File: src/rtl/delay_scheduler.sv
// Round-robin delay scheduler: grants one requester at a time, counts its delay
// in prescaled ticks and pulses done on expiry; abort and reset cancel silently.
module delay_scheduler #(
  parameter int NUM_REQ     = 4,
  parameter int TICK_PERIOD = 100000,
  parameter int CNT_W       = 16
) (
  input  logic                       clk,
  input  logic                       reset,
  input  logic [NUM_REQ-1:0]         req,
  input  logic [NUM_REQ*CNT_W-1:0]   delay_in,
  input  logic                       abort,
  output logic [NUM_REQ-1:0]         grant,
  output logic [NUM_REQ-1:0]         done,
  output logic                       busy,
  output logic [$clog2(NUM_REQ)-1:0] active_id
);

  localparam int IDW = $clog2(NUM_REQ);
  localparam int PW  = $clog2(TICK_PERIOD);

  typedef enum logic [1:0] {IDLE, LOAD, COUNT, DONE} state_e;

  state_e             state_q, state_d;
  logic [IDW-1:0]     lastWinner_q, lastWinner_d;
  logic [IDW-1:0]     activeId_q, activeId_d;
  logic [CNT_W-1:0]   remaining_q, remaining_d;
  logic [PW-1:0]      prescaler_q, prescaler_d;
  logic [NUM_REQ-1:0] grant_q, grant_d;
  logic [NUM_REQ-1:0] done_q, done_d;
  logic               busy_q, busy_d;

  logic [IDW-1:0]     pick;
  logic               pickValid;
  int                 cand;
  logic [IDW-1:0]     candIdx;
  logic [CNT_W-1:0]   loadDelay;
  logic [NUM_REQ-1:0] ownerHot;

  // Search downward so the requester closest after the last winner is kept.
  always_comb begin
    pick      = '0;
    pickValid = 1'b0;
    cand      = 0;
    candIdx   = '0;
    for (int off = NUM_REQ; off >= 1; off--) begin
      cand = int'(lastWinner_q) + off;
      if (cand >= NUM_REQ) cand = cand - NUM_REQ;
      candIdx = IDW'(cand);
      if (req[candIdx]) begin
        pick      = candIdx;
        pickValid = 1'b1;
      end
    end
  end

  always_comb begin
    loadDelay = '0;
    for (int i = 0; i < NUM_REQ; i++) begin
      if (activeId_q == IDW'(i)) loadDelay = delay_in[i*CNT_W +: CNT_W];
    end
  end

  always_ff @(posedge clk) begin
    if (reset) begin
      state_q      <= IDLE;
      lastWinner_q <= IDW'(NUM_REQ - 1);
      activeId_q   <= '0;
      remaining_q  <= '0;
      prescaler_q  <= '0;
      grant_q      <= '0;
      done_q       <= '0;
      busy_q       <= 1'b0;
    end else begin
      state_q      <= state_d;
      lastWinner_q <= lastWinner_d;
      activeId_q   <= activeId_d;
      remaining_q  <= remaining_d;
      prescaler_q  <= prescaler_d;
      grant_q      <= grant_d;
      done_q       <= done_d;
      busy_q       <= busy_d;
    end
  end

  // The delay is captured while in LOAD, so later delay_in changes are ignored.
  always_comb begin
    state_d      = state_q;
    lastWinner_d = lastWinner_q;
    activeId_d   = activeId_q;
    remaining_d  = remaining_q;
    prescaler_d  = prescaler_q;
    case (state_q)
      IDLE: begin
        if (pickValid) begin
          state_d      = LOAD;
          lastWinner_d = pick;
          activeId_d   = pick;
        end
      end
      LOAD: begin
        if (abort) begin
          state_d = IDLE;
        end else begin
          remaining_d = loadDelay;
          prescaler_d = PW'(TICK_PERIOD - 1);
          state_d     = (loadDelay == '0) ? DONE : COUNT;
        end
      end
      COUNT: begin
        if (abort) begin
          state_d = IDLE;
        end else if (prescaler_q == '0) begin
          prescaler_d = PW'(TICK_PERIOD - 1);
          remaining_d = remaining_q - 1'b1;
          if (remaining_q == CNT_W'(1)) state_d = DONE;
        end else begin
          prescaler_d = prescaler_q - 1'b1;
        end
      end
      DONE: begin
        state_d = IDLE;
      end
      default: begin
        state_d = IDLE;
      end
    endcase
  end

  assign ownerHot = {{(NUM_REQ-1){1'b0}}, 1'b1} << activeId_d;

  // Outputs are decoded from the next state so their flops line up with it.
  always_comb begin
    grant_d = '0;
    done_d  = '0;
    busy_d  = (state_d != IDLE);
    if (state_d == LOAD) grant_d = ownerHot;
    if (state_d == DONE) done_d  = ownerHot;
  end

  assign grant     = grant_q;
  assign done      = done_q;
  assign busy      = busy_q;
  assign active_id = activeId_q;

endmodule

File: config.mk
export PLATFORM = asap7
export DESIGN_NAME = delay_scheduler
export DESIGN_NICKNAME = d
export VERILOG_FILES = /design/src/rtl/delay_scheduler.sv
export SDC_FILE = /design/constraint.sdc
export NUM_CORES = 1
export LEC_CHECK = 0
export ABC_AREA = 0
export BUFFER_PORTS_ARGS = -buffer_cell BUFx2_ASAP7_75t_R
export CORE_ASPECT_RATIO = 0.5
export CORE_MARGIN = 1
export CORE_UTILIZATION = 42
export CORNER = BC
export DETAILED_ROUTE_END_ITERATION = 8
export PLACE_DENSITY = 0.63
export RECOVER_POWER = 100
export SYNTH_ARGS = -nofsm -noshare
export SYNTH_HDL_FRONTEND = slang
export SYNTH_SLANG_ARGS = --single-unit
export TNS_END_PERCENT = 50
File: constraint.sdc
# times in ps, capacitances in fF
create_clock -name clk -period 480 [get_ports clk]
set_input_delay 48 -clock clk [delete_from_list [all_inputs] [get_ports clk]]
set_output_delay 48 -clock clk [all_outputs]
set_load 10 [all_outputs]
# [Word-level counts from Yosys, hierarchy flattened]
# Index checks and enable logic that the tools add are counted.
[totals] register_bits=48 latch_bits=0 ram_bits=0 romBits=0 inputBits=71 out_inout_bits=11 mem_count=0
[op_classes] n_addsub=10 n_mul=0 div=0 n_lt_le_gt_ge=8 n_eq_ne=12 n_shift=1 n_mux=41 bitwise_logic=2 reduce_logical=11
[op_table] op="$mux W16" n=7
[op_table] op="$mux W17" n=3
[op_table] op="$pmux W17 S2" n=1
[op_table] op="$pmux W16 S2" n=1
[op_table] op="$mux W2" n=15
[op_table] op="$logic_not A17 Y1" n=1
[op_table] op="$sub A17 B1 Y17 const B" n=1
[op_table] op="$eq A16 B1 Y1 const B" n=1
[op_table] op="$logic_not A16 Y1" n=1
[op_table] op="$sub A16 B1 Y16 const B" n=1
[op_table] op="$lt A2 B3 Y1 const B" n=4
[op_table] op="$eq A2 B2 Y1 const B" n=5
[op_table] op="$ge A3 B3 Y1 const B" n=3
[op_table] op="$mux W1" n=9
[op_table] op="$bmux W1 S2" n=4
[op_table] op="$pmux W2 S4" n=1
[op_table] op="$sub A2 B1 Y2 const B" n=4
[op_table] op="$add A2 B2 Y3 const B" n=2
[op_table] op="$eq A2 B1 Y1 const B" n=3
[op_table] op="$ne A2 B2 Y1 const B" n=3
[op_table] op="$add A2 B3 Y4 const B" n=1
[op_table] op="$ge A4 B3 Y1 const B" n=1
[op_table] op="$logic_not A2 Y1" n=2
[op_table] op="$reduce_and A4 Y1" n=1
[op_table] op="7 further kinds" n=10

# [Longest topological paths before layout]
# Gate-level depths: netlist (run 1).
[depth] depth_word=14 ltp_mapped=8 ltp_nobuf=6

# [Least setup slack after synthesis (run 1)]
# Ideal clock, no wire load.
[synth_path] path_kind="register to register" from="reg prescaler_q[1]" to="reg prescaler_q[14]" setup_ps=14.9 arrival_time_ps=200.7 required_ps=465.1 setup_slack_ps=264.4 stages_incl_launch_ff=7 n_path_buf=0 cell_sequence="DFFHQNx1 -> AND5x2 -> AND2x2 -> AND3x2 -> AND5x1 -> XNOR2x2 -> AND2x4"
[synth_via] elab_chain_cells=4 word_cells_on_any_way=5 cone_classes="1 x add/sub; 3 x mux; 1 x reduce/logical"
[synth_rtl] element="from (decl)" line="28" source="logic [PW-1:0] prescaler_q, prescaler_d;"
[synth_rtl] element="from (signal assigned)" line="79" source="prescaler_q <= prescaler_d;"
[synth_rtl] element="$sub A17 B1 Y17 or $logic_not A17 Y1 (tied branches)" line="118, 113"
[synth_rtl] element="$mux W17 *" line="113" source="end else if (prescaler_q == '0) begin"
[synth_rtl] element="$mux W17 *" line="111" source="if (abort) begin"
[synth_rtl] element="$pmux W17 S2 *" line="93" source="case (state_q)"
# Every way passes the cells marked *; elsewhere a longest branch is shown, timed or not. The select of a mux whose other input is x is not followed.
# A chain may end at the register's enable or synchronous reset.

# [Final worst setup path (run 1)]
[layout_path] from="reg activeId_q[0], in the netlist active_id[0]" to="reg done_q[0], in the netlist done[0]"
[layout_via] elab_chain_cells=12 word_cells_on_any_way=18 cone_classes="4 x eq/ne; 1 x shift; 9 x mux; 1 x bitwise; 3 x reduce/logical"
[layout_rtl] element="from (decl)" line="26" source="logic [IDW-1:0] activeId_q, activeId_d;"
[layout_rtl] element="from (signal assigned)" line="77" source="activeId_q <= activeId_d;"
[layout_rtl] element="$logic_not A2 Y1" line="60" source="if (activeId_q == IDW'(i)) loadDelay = delay_in[i*CNT_W +: CNT_W];"
[layout_rtl] element="$mux W16 (4 in a row)" line="60"
[layout_rtl] element="$logic_not A16 Y1" line="107" source="state_d = (loadDelay == '0) ? DONE : COUNT;"
[layout_rtl] element="$mux W1" line="107"
[layout_rtl] element="$mux W2" line="102" source="if (abort) begin"
[layout_rtl] element="$pmux W2 S4" line="93"
[layout_rtl] element="$eq A2 B2 Y1" line="138" source="if (state_d == DONE) done_d = ownerHot;"
[layout_rtl] element="$not A1 Y1 (no source line)"
[layout_rtl] element="$reduce_or A2 Y1 (no source line)"
[layout_rtl] element="to (signal assigned)" line="81" source="done_q <= done_d;"
[layout_rtl] element="to (decl)" line="30" source="logic [NUM_REQ-1:0] done_q, done_d;"
# Several ways; a longest one is shown, not always the timed one.

==> results of run 1 <==
==> cell usage after synthesis (9+ instances only) <==
library cell and number:
INVx1 59, BUFx2 17, OR3x1 13, DFFHQNx1 48, OA211x2 35, OA21x2 17, AO32x1 12, NOR2x1 19
AND3x1 20, AND2x2 15, NAND2x1 40, AND5x1 9, OAI21x1 15, AND4x1 14, AO21x1 28
==> cell families (layout without fill, tap and decap cells) <==
| kind of cell | Yosys count | after routing | synth area share, % |
|---|---|---|---|
| AND/OR/NAND/NOR | 155 | 155 | 29.5 |
| AO/OA/AOI/OAI | 135 | 135 | 30.2 |
| XOR/XNOR | 8 | 8 | 2.48 |
| flip-flops | 48 | 48 | 27.0 |
| buffers and inverters | 90 | 151 | 10.8 |
==> flip-flops by register name, summed over array words and instances (netlist names) <==
register      flops
active_id         2
busy              1
done              4
grant             4
lastWinner_q      2
prescaler_q      17
remaining_q      16
state_q           2
==> metrics by stage <==
step	util [%]	std cells
floorplan	-	436
global placement	47.8	545
detailed placement	47.8	545
CTS	48.4	553
global route	47.8	553
finish	47.8	553
==> worst max path at each step <==
stage	slack [ps]	end	cells after the start	start
finish	158	done[0]	7	active_id[0]
global route	150	done[1]	7	active_id[0]
CTS	198	done[1]	7	active_id[0]
detailed placement	194	done[1]	7	active_id[0]
global placement	195	remaining_q[13]	6	state_q[1]
floorplan	264	prescaler_q[14]	6	prescaler_q[1]
==> worst max-delay path, delay by kind of cell, from the launching register on <==
family / cells / cell delay [ps]
AOI/OAI and AO/OA: 3 / 64
and+or+nand+nor: 3 / 81
DFF: 1 / 89
buffers and inverters: 1 / 69
==> metal layers <==
metal  global-route usage [%]  up-vias  part of all wire, %
M1                          -     1671                    -
M2                       19.8     2190                   45
M3                       12.8      232                   40
M4                       3.40       34                   12
M5                       1.78        0                  2.6
M6                          0        0                    0
M7                          0        -                    0
==> layout make-up <==
class                   instances  area (sq um)
fillers                       683          61.7
repair buffers                 82          5.98
clock inverters                 3         0.219
multi-input cells             298          31.6
inverters                      61          2.67
flip-flops and latches         48          14.0
well taps                      56          1.63
clock buffers                   5         0.510
==> power groups by stage <==
stage	sequential, mW	clock (mW)	combinational (mW)
floorplan	0.192	0	0.213
global placement	0.202	0	0.227
detailed placement	0.202	0	0.228
CTS	0.196	0.0829	0.228
global route	0.197	0.0865	0.235
finish	0.196	0.0822	0.225
==> results.json, run 1 <==
{
  "cap_violations": 0,
  "syn_inst": 436,
  "crit_path_end_kind": "flop",
  "syn-num-nets": 507,
  "synth.avg_cell_area_sq_um": 0.119,
  "globalplace.congestion": 0.561,
  "routedWlPerCell_microns": 2.01,
  "wl_microns": 1110,
  "start_util_pct": 43.7,
  "numClockSinks": 48,
  "cts_root_buf": "BUFx4",
  "rr_endpoint": "done[0]",
  "timing.rr.start": "active_id[0]",
  "postLayoutSetupSlackWorst_ps": 158,
  "fin_area_sq_um": 56.6,
  "postCtsSetupBuffers": 0,
  "relSlewSlack_pct": 55.5,
  "cellInternalPower_mw": 0.311,
  "p_leak_nw": 34.9,
  "drtPass1Iterations": 4,
  "powerDensity_nw_per_um2": 8880,
  "tightest_slew_ps": 142,
  "hold_viol_final": 0,
  "setup_violations": 0,
  "status": "finished, final reports clean",
  "p_sw_share_pct": 38.2,
  "synth_top_area_share_pct": 27.0,
  "ys_ff_latch": 48,
  "ys_top_cells_by_area": "DFFHQNx1 27%, OA211x2 7.9%, NAND2x1 6.8%",
  "fp.dieH_microns": 9.85,
  "area_growth_pct": 9.38,
  "dieArea_sq_um": 174,
  "ys_types": 37,
  "fin_nets": 567,
  "min_path_cells": 2,
  "cp.arrival_ps": 361,
  "drcViolationCount": 0,
  "pwr-share-clk_pct": 16.3,
  "rsz0062_at_grt": "false",
  "path_cells": "BUFx2, NAND2x1, OA211x2, OA22x2, AND5x1, AO31x2, AND4x2",
  "synth_top_area_cell": "DFFHQNx1",
  "yosys_warnings": 1,
  "antenna_left": 0,
  "crit_type": "flop to flop",
  "grt_pass1_wl_microns": 1800,
  "via_count": 4127,
  "cp_slowest_cell": "DFFHQNx1",
  "synth_flop_cell": "DFFHQNx1",
  "drive_gt1_share_pct": 37.2,
  "fmax_ghz": 3.11,
  "wl_m2_microns": 503,
  "synth-async-reset-ratio_pct": 0,
  "fin_crit_ps": 322,
  "cts_buffers": 5,
  "crit_fanout": 37,
  "post_dp_cell_area_sq_um": 56.6,
  "m4_length_microns": 131,
  "wl_m3_microns": 447,
  "clock_path_buffers": 2,
  "layout_commonest_cell": "BUFx2",
  "whs_endpoint": "remaining_q[10]",
  "hold_buffers": 0,
  "vdd.ir_drop.worst_mv": 1.62,
  "p_switching_mw": 0.192,
  "final_cell_mix": "82 x BUFx2, 61 x INVx1, 48 x DFFHQNx1",
  "grt_max_degree": 38,
  "drv_slew": 0,
  "period_share_pct": 67.1,
  "finClkSkew_ps": 3.89,
  "clkTransAtPathRegs_ps": 24,
  "place_ws_ps": 194,
  "setup.worst_path.start_class": "flop",
  "worst_path_largest_cell_delay_ps": 89,
  "vias_per_cell": 7.46,
  "antennaDiodeCount": 0,
  "r2r_slack_ps": 158,
  "cp.required_ps": 519,
  "pwr-share-seq_pct": 38.9,
  "worstHoldStart": "reset",
  "hold_class": "input pin to flop",
  "grt_pass1_vias": 3768,
  "syn-cell-area_sq_um": 51.8,
  "r2r.worst_path.cells": 7,
  "cts_resized": 0,
  "port_buffers": 81,
  "h-tree-depth": 2,
  "total_power_mw": 0.503,
  "grt_util_all_layers_pct": 7.72,
  "insertion_delay_ps": 45,
  "first_iter_violations": 98,
  "grt-ovfl-total": 0,
  "dpl.hpwl_microns": 827,
  "die_w_microns": 17.7,
  "core_region_area_sq_um": 118,
  "holdWs_ps": 40.9,
  "num_rows": 28,
  "ys_seq_area_share_pct": 27.0,
  "fin_setup_tns_ps": 0,
  "io_pins": 82,
  "cts_tree": "built",
  "combinationalPowerShare_pct": 44.7
}
(Power assumes the default switching activity.)
==> inputs of run 2 (changes only) <==
ABC_AREA = 1   (was 0)
PLACE_DENSITY = 0.64   (was 0.63)
clock period = 260 ps   (was 480 ps; I/O delays follow)
==> run 2 against run 1 <==
Clock power increased by 95%. Flip-flop and latch count unchanged. Area after synthesis increased by 20%. Clock skew about the same. Critical path depth increased by 3. Sequential power increased by 120%. Largest cell class unchanged. Largest power group unchanged.
==> results.json, run 2 <==
{
  "grt_pass1_vias": 4381,
  "fin_nets": 689,
  "worst_path_largest_cell_delay_ps": 52,
  "place_ws_ps": 17.9,
  "drive_gt1_share_pct": 26.0,
  "cts_tree": "built",
  "hold_class": "input pin to flop",
  "setup_violations": 0,
  "yosys_warnings": 1,
  "wl_microns": 1210,
  "cp.arrival_ps": 277,
  "io_pins": 82,
  "dpl.hpwl_microns": 998,
  "cts_root_buf": "BUFx4",
  "port_buffers": 81,
  "h-tree-depth": 2,
  "top_regs": "prescaler_q x17, remaining_q x16",
  "total_power_mw": 2.09,
  "drtPass1Iterations": 3,
  "rsz0062_at_grt": "false",
  "antenna_left": 0,
  "relSlewSlack_pct": 77.4,
  "min_path_cells": 2,
  "first_iter_violations": 49,
  "ys_types": 33,
  "synth_flop_cell": "DFFHQNx1",
  "fin_setup_tns_ps": 0,
  "vdd.ir_drop.worst_mv": 6.20,
  "die_w_microns": 19.2,
  "area_growth_pct": 12.4,
  "grt_pass1_wl_microns": 2000,
  "fmax_ghz": 4.12,
  "path_buf_inv": 1,
  "r2r.worst_path.cells": 10,
  "period_share_pct": 93.4,
  "cts_buffers": 5,
  "clock_path_buffers": 2,
  "numClockSinks": 48,
  "insertion_delay_ps": 46,
  "synth.avg_cell_area_sq_um": 0.116,
  "cp.depth": 10,
  "drcViolationCount": 0,
  "path_cells": "NAND2x2, NOR2x2, NAND3x1, NOR2x2, NAND2x2, NOR2x2, AOI21x1, BUFx6f, OAI21x1, AOI21x1",
  "post-place-cells": 673,
  "globalplace.congestion": 0.560,
  "fp.dieH_microns": 10.6,
  "largest_reg_flops": 17,
  "ys_top_cells_by_area": "DFFHQNx1 23%, NAND2x1 15%, NAND3x1 8.8%",
  "routedWlPerCell_microns": 1.77,
  "fin_crit_ps": 243,
  "hold_viol_final": 0,
  "postLayoutSetupSlackWorst_ps": 17.1,
  "largest_register": "prescaler_q",
  "crit_family": "simple AND/OR/NAND/NOR gates",
  "final_cell_mix": "105 x NAND2x1, 84 x BUFx2, 68 x INVx1",
  "start_util_pct": 43.3,
  "ys_seq_area_share_pct": 22.5,
  "fin_area_sq_um": 69.9,
  "grt-ovfl-total": 0,
  "crit_top_cell": "NOR2x2",
  "clkTransAtPathRegs_ps": 23,
  "syn-cell-area_sq_um": 62.2,
  "utilization_pct": 48.6,
  "antennaDiodeCount": 0,
  "n_fill_cell": 790,
  "core_region_area_sq_um": 144,
  "via_count": 4435,
  "p_leak_nw": 44.2,
  "ys_ff_latch": 48,
  "yosysMostFrequentCell": "NAND2x1",
  "synth_top_area_share_pct": 22.5,
  "dieArea_sq_um": 204,
  "vias_per_cell": 6.51,
  "crit_type": "flop to flop",
  "setup.worst_path.start_class": "flop",
  "grt_util_all_layers_pct": 7.57,
  "cp.required_ps": 294,
  "syn_inst": 535,
  "powerDensity_nw_per_um2": 29900,
  "syn-num-nets": 606,
  "crit_fanout": 16,
  "holdWs_ps": 3.48,
  "multi_input_area_sq_um": 42.4,
  "crit_path_end_kind": "flop",
  "seqCellArea_sq_um": 14.0,
  "hold_buffers": 0,
  "cts_resized": 0,
  "num_rows": 31,
  "grt_max_degree": 20,
  "tightest_slew_ps": 72.4,
  "layout_commonest_cell": "NAND2x1",
  "cap_violations": 0,
  "post_dp_cell_area_sq_um": 69.3,
  "synth-async-reset-ratio_pct": 0,
  "finClkSkew_ps": 3.93,
  "postCtsSetupBuffers": 0,
  "ys_top_cells_by_count": "105 x NAND2x1, 67 x INVx1, 58 x NOR2x1, 48 x DFFHQNx1, 44 x AOI21x1",
  "final_cells": 681,
  "drv_slew": 0,
  "cp_slowest_cell": "DFFHQNx1",
  "status": "finished, final reports clean",
  "synth_top_area_cell": "DFFHQNx1"
}
==> run 2: where the power goes <==
| group | switching, mW | internal [mW] |
|---|---|---|
| Combinational | 0.970 | 0.517 |
| Sequential | 0.0593 | 0.380 |
| Clock | 0.105 | 0.0554 |
| Total | 1.13 | 0.953 |
==> run 2: cells by family (layout without fill, tap and decap cells) <==
logic type	after synthesis	after routing	share of synthesized area [%]
AO/OA/AOI/OAI	134	134	23.7
XOR/XNOR	6	6	1.55
AND/OR/NAND/NOR	253	253	43.2
flip-flops	48	48	22.5
buffers and inverters	94	178	8.98
==> run 2: area by class of cell <==
class                   instances  area share, %
multi-input cells             393           60.7
flip-flops and latches         48           20.0
repair buffers                 98           10.9
inverters                      72           4.65
well taps                      62           2.59
clock buffers                   5          0.730
clock inverters                 3          0.396
==> run 2: per-layer routing <==
layer / routed length [microns] / global-route usage, % / part of all wire, %
M7: 0 / 0 / 0
M6: 0 / 0 / 0
M5: 59 / 2.68 / 4.9
M4: 79 / 1.89 / 6.6
M3: 533 / 14.1 / 44
M2: 533 / 18.3 / 44
==> run 2: path summary, 6_finish.rpt <==
path	start	to	slack, ps
max	prescaler_q[1]	remaining_q[6]	17
min reg2reg	remaining_q[2]	remaining_q[2]	43
max reg2reg	prescaler_q[1]	remaining_q[6]	17
min	reset	prescaler_q[16]	3
==> inputs of run 3 (changes only) <==
CTS_CLUSTER_SIZE = 30   (was not set)
GPL_TIMING_DRIVEN = 0   (was not set)
PLACE_DENSITY = 0.68   (was 0.64)
==> run 3 against run 2 <==
Clock-buffer cell count did not move. Critical path depth fell by 2. Register-to-register slack got worse by 8 ps. Utilization rose by 0.41 points. Clock power barely moved. Maximum frequency fell by 3.1%. First-iteration DRC count rose by 4.1%. Hold slack improved by 1.7 ps. Setup slack got worse by 7.7 ps. Routed wire length rose by 1.2%.
==> results.json, run 3 (synthesis gave the netlist of run 2 again) <==
{
  "largest_reg_flops": 17,
  "cellInternalPower_mw": 0.962,
  "dieArea_sq_um": 204,
  "powerDensity_nw_per_um2": 29800,
  "multi_input_area_sq_um": 42.5,
  "m4_length_microns": 119,
  "status": "finished, final reports clean",
  "io_pins": 82,
  "p_sw_share_pct": 54.2,
  "numClockSinks": 48,
  "port_buffers": 80,
  "period_share_pct": 96.4,
  "worst_path_largest_cell_delay_ps": 56,
  "total_power_mw": 2.10,
  "setup_violations": 0,
  "wl_microns": 1220,
  "insertion_delay_ps": 45,
  "cts_buffers": 5,
  "drcViolationCount": 0,
  "grt_max_degree": 17,
  "core_region_area_sq_um": 144,
  "crit_type": "flop to flop",
  "crit_path_end_kind": "flop",
  "wl_m2_microns": 553,
  "drive_gt1_share_pct": 27.2,
  "antenna_left": 0,
  "cp.required_ps": 294,
  "seqCellArea_sq_um": 14.0,
  "globalplace.congestion": 0.544,
  "grt_pass1_vias": 4216,
  "fin_setup_tns_ps": 0,
  "cp_slowest_cell": "DFFHQNx1",
  "die_w_microns": 19.2,
  "p_leak_nw": 44.5,
  "hold_class": "input pin to flop",
  "tightest_slew_ps": 77.1,
  "crit_fanout": 10,
  "grt_pass1_wl_microns": 2010,
  "cap_violations": 0,
  "vdd.ir_drop.worst_mv": 7.37,
  "area_growth_pct": 13.3,
  "pwr-share-seq_pct": 20.5,
  "drtPass1Iterations": 3,
  "fin_nets": 696,
  "holdWs_ps": 5.18,
  "cp.arrival_ps": 285,
  "fp.dieH_microns": 10.6,
  "combinationalPowerShare_pct": 71.8,
  "top_regs": "prescaler_q x17, remaining_q x16",
  "cts_root_buf": "BUFx4",
  "largest_register": "prescaler_q",
  "clock_path_buffers": 2,
  "via_count": 4462,
  "num_rows": 31,
  "drv_slew": 0,
  "routedWlPerCell_microns": 1.77,
  "cts_resized": 0,
  "path_cells": "INVx1, AND3x1, BUFx2, NOR2x2, AOI21x1, BUFx2, NAND2x1, AOI21x1",
  "layout_commonest_cell": "NAND2x1",
  "path_buf_inv": 3,
  "finClkSkew_ps": 2.94,
  "crit_family": "buffers and inverters",
  "p_switching_mw": 1.14,
  "clkTransAtPathRegs_ps": 23,
  "hold_viol_final": 0,
  "h-tree-depth": 2,
  "relSlewSlack_pct": 75.9,
  "final_cell_mix": "106 x NAND2x1, 94 x BUFx2, 67 x INVx1",
  "n_fill_cell": 789,
  "antennaDiodeCount": 0,
  "first_iter_violations": 51,
  "dpl.hpwl_microns": 1000,
  "wl_m3_microns": 527,
  "fmax_ghz": 3.99,
  "start_util_pct": 43.3,
  "fin_crit_ps": 251,
  "rsz0062_at_grt": "false",
  "cts_tree": "built",
  "pwr-share-clk_pct": 7.7,
  "setup.worst_path.start_class": "flop",
  "vias_per_cell": 6.49,
  "grt-ovfl-total": 0,
  "grt_util_all_layers_pct": 7.65
}
## run 3: cell count changes in the layout (fill, tap and decap cells not counted)
cell and change:
BUFx2 +10, BUFx6f -1, AND4x1 -1, INVx2 +1
NAND3x2 +1, NAND2x1 +1, BUFx4 +1, BUFx4f +2
BUFx3 -5, NAND2x2 -1, AND4x2 +1, NAND3x1 -1
INVx1 -1
## run 3: timing repair
action,in CTS,in global routing
endpoints found under the hold margin,1,0
setup endpoints to repair,0,1
setup buffers,0,2
hold buffers,1,0
## run 3: power by group through the flow
stage                     clock, mW  sequential, mW  combinational (mW)
after floorplan                   0           0.438                1.36
after global placement            0           0.444                1.52
after detailed placement          0           0.443                1.52
after CTS                     0.164           0.432                1.53
after global routing          0.170           0.434                1.58
final                         0.161           0.431                1.51
## run 3: worst paths after layout
kind / startpoint / endpoint / slack, ps / depth (start not counted)
worst min register to register: remaining_q[2] / remaining_q[2] / 43 / 1
worst max-delay path: state_q[0] / remaining_q[11] / 9 / 8
worst min-delay path: reset / state_q[1] / 5 / 3
worst max register to register: state_q[0] / remaining_q[11] / 9 / 8
## run 3: final cells by class
cell class	count	area share, %
Multi-Input combinational cell	393	60.4
Sequential cell	48	19.9
Timing Repair Buffer	83	8.63
Inverter	72	4.64
Buffer	22	2.81
Tap cell	62	2.57
Clock buffer	5	0.724
Clock inverter	3	0.393
## run 3: metal layers
metal,GRT usage (%),share of wire [%],vias up
M7,0,0,-
M4,3.42,9.7,29
M5,1.42,1.6,0
M1,-,-,1893
M6,0,0,0
M3,13.8,43,186
M2,18.6,45,2354
## run 3: per-stage QoR
stage | cell area [sq um] | std cells | setup slack, ps | utilization, %
finish | 70.5 | 688 | 9.36 | 49.0
global route | 70.5 | 688 | 0.409 | 49.0
CTS | 70.7 | 686 | 9.78 | 49.2
detailed placement | 69.8 | 677 | 13.3 | 48.6
global placement | 69.8 | 677 | 13.7 | 48.6
floorplan | 62.2 | 535 | 34.8 | -
## run 3: worst register-to-register path, stage by stage, from the launching register on
cell	delay [ps]
DFFHQNx1	56
INVx1	18
AND3x1	20
BUFx2	22
NOR2x2	26
AOI21x1	25
BUFx2	46
NAND2x1	17
AOI21x1	10
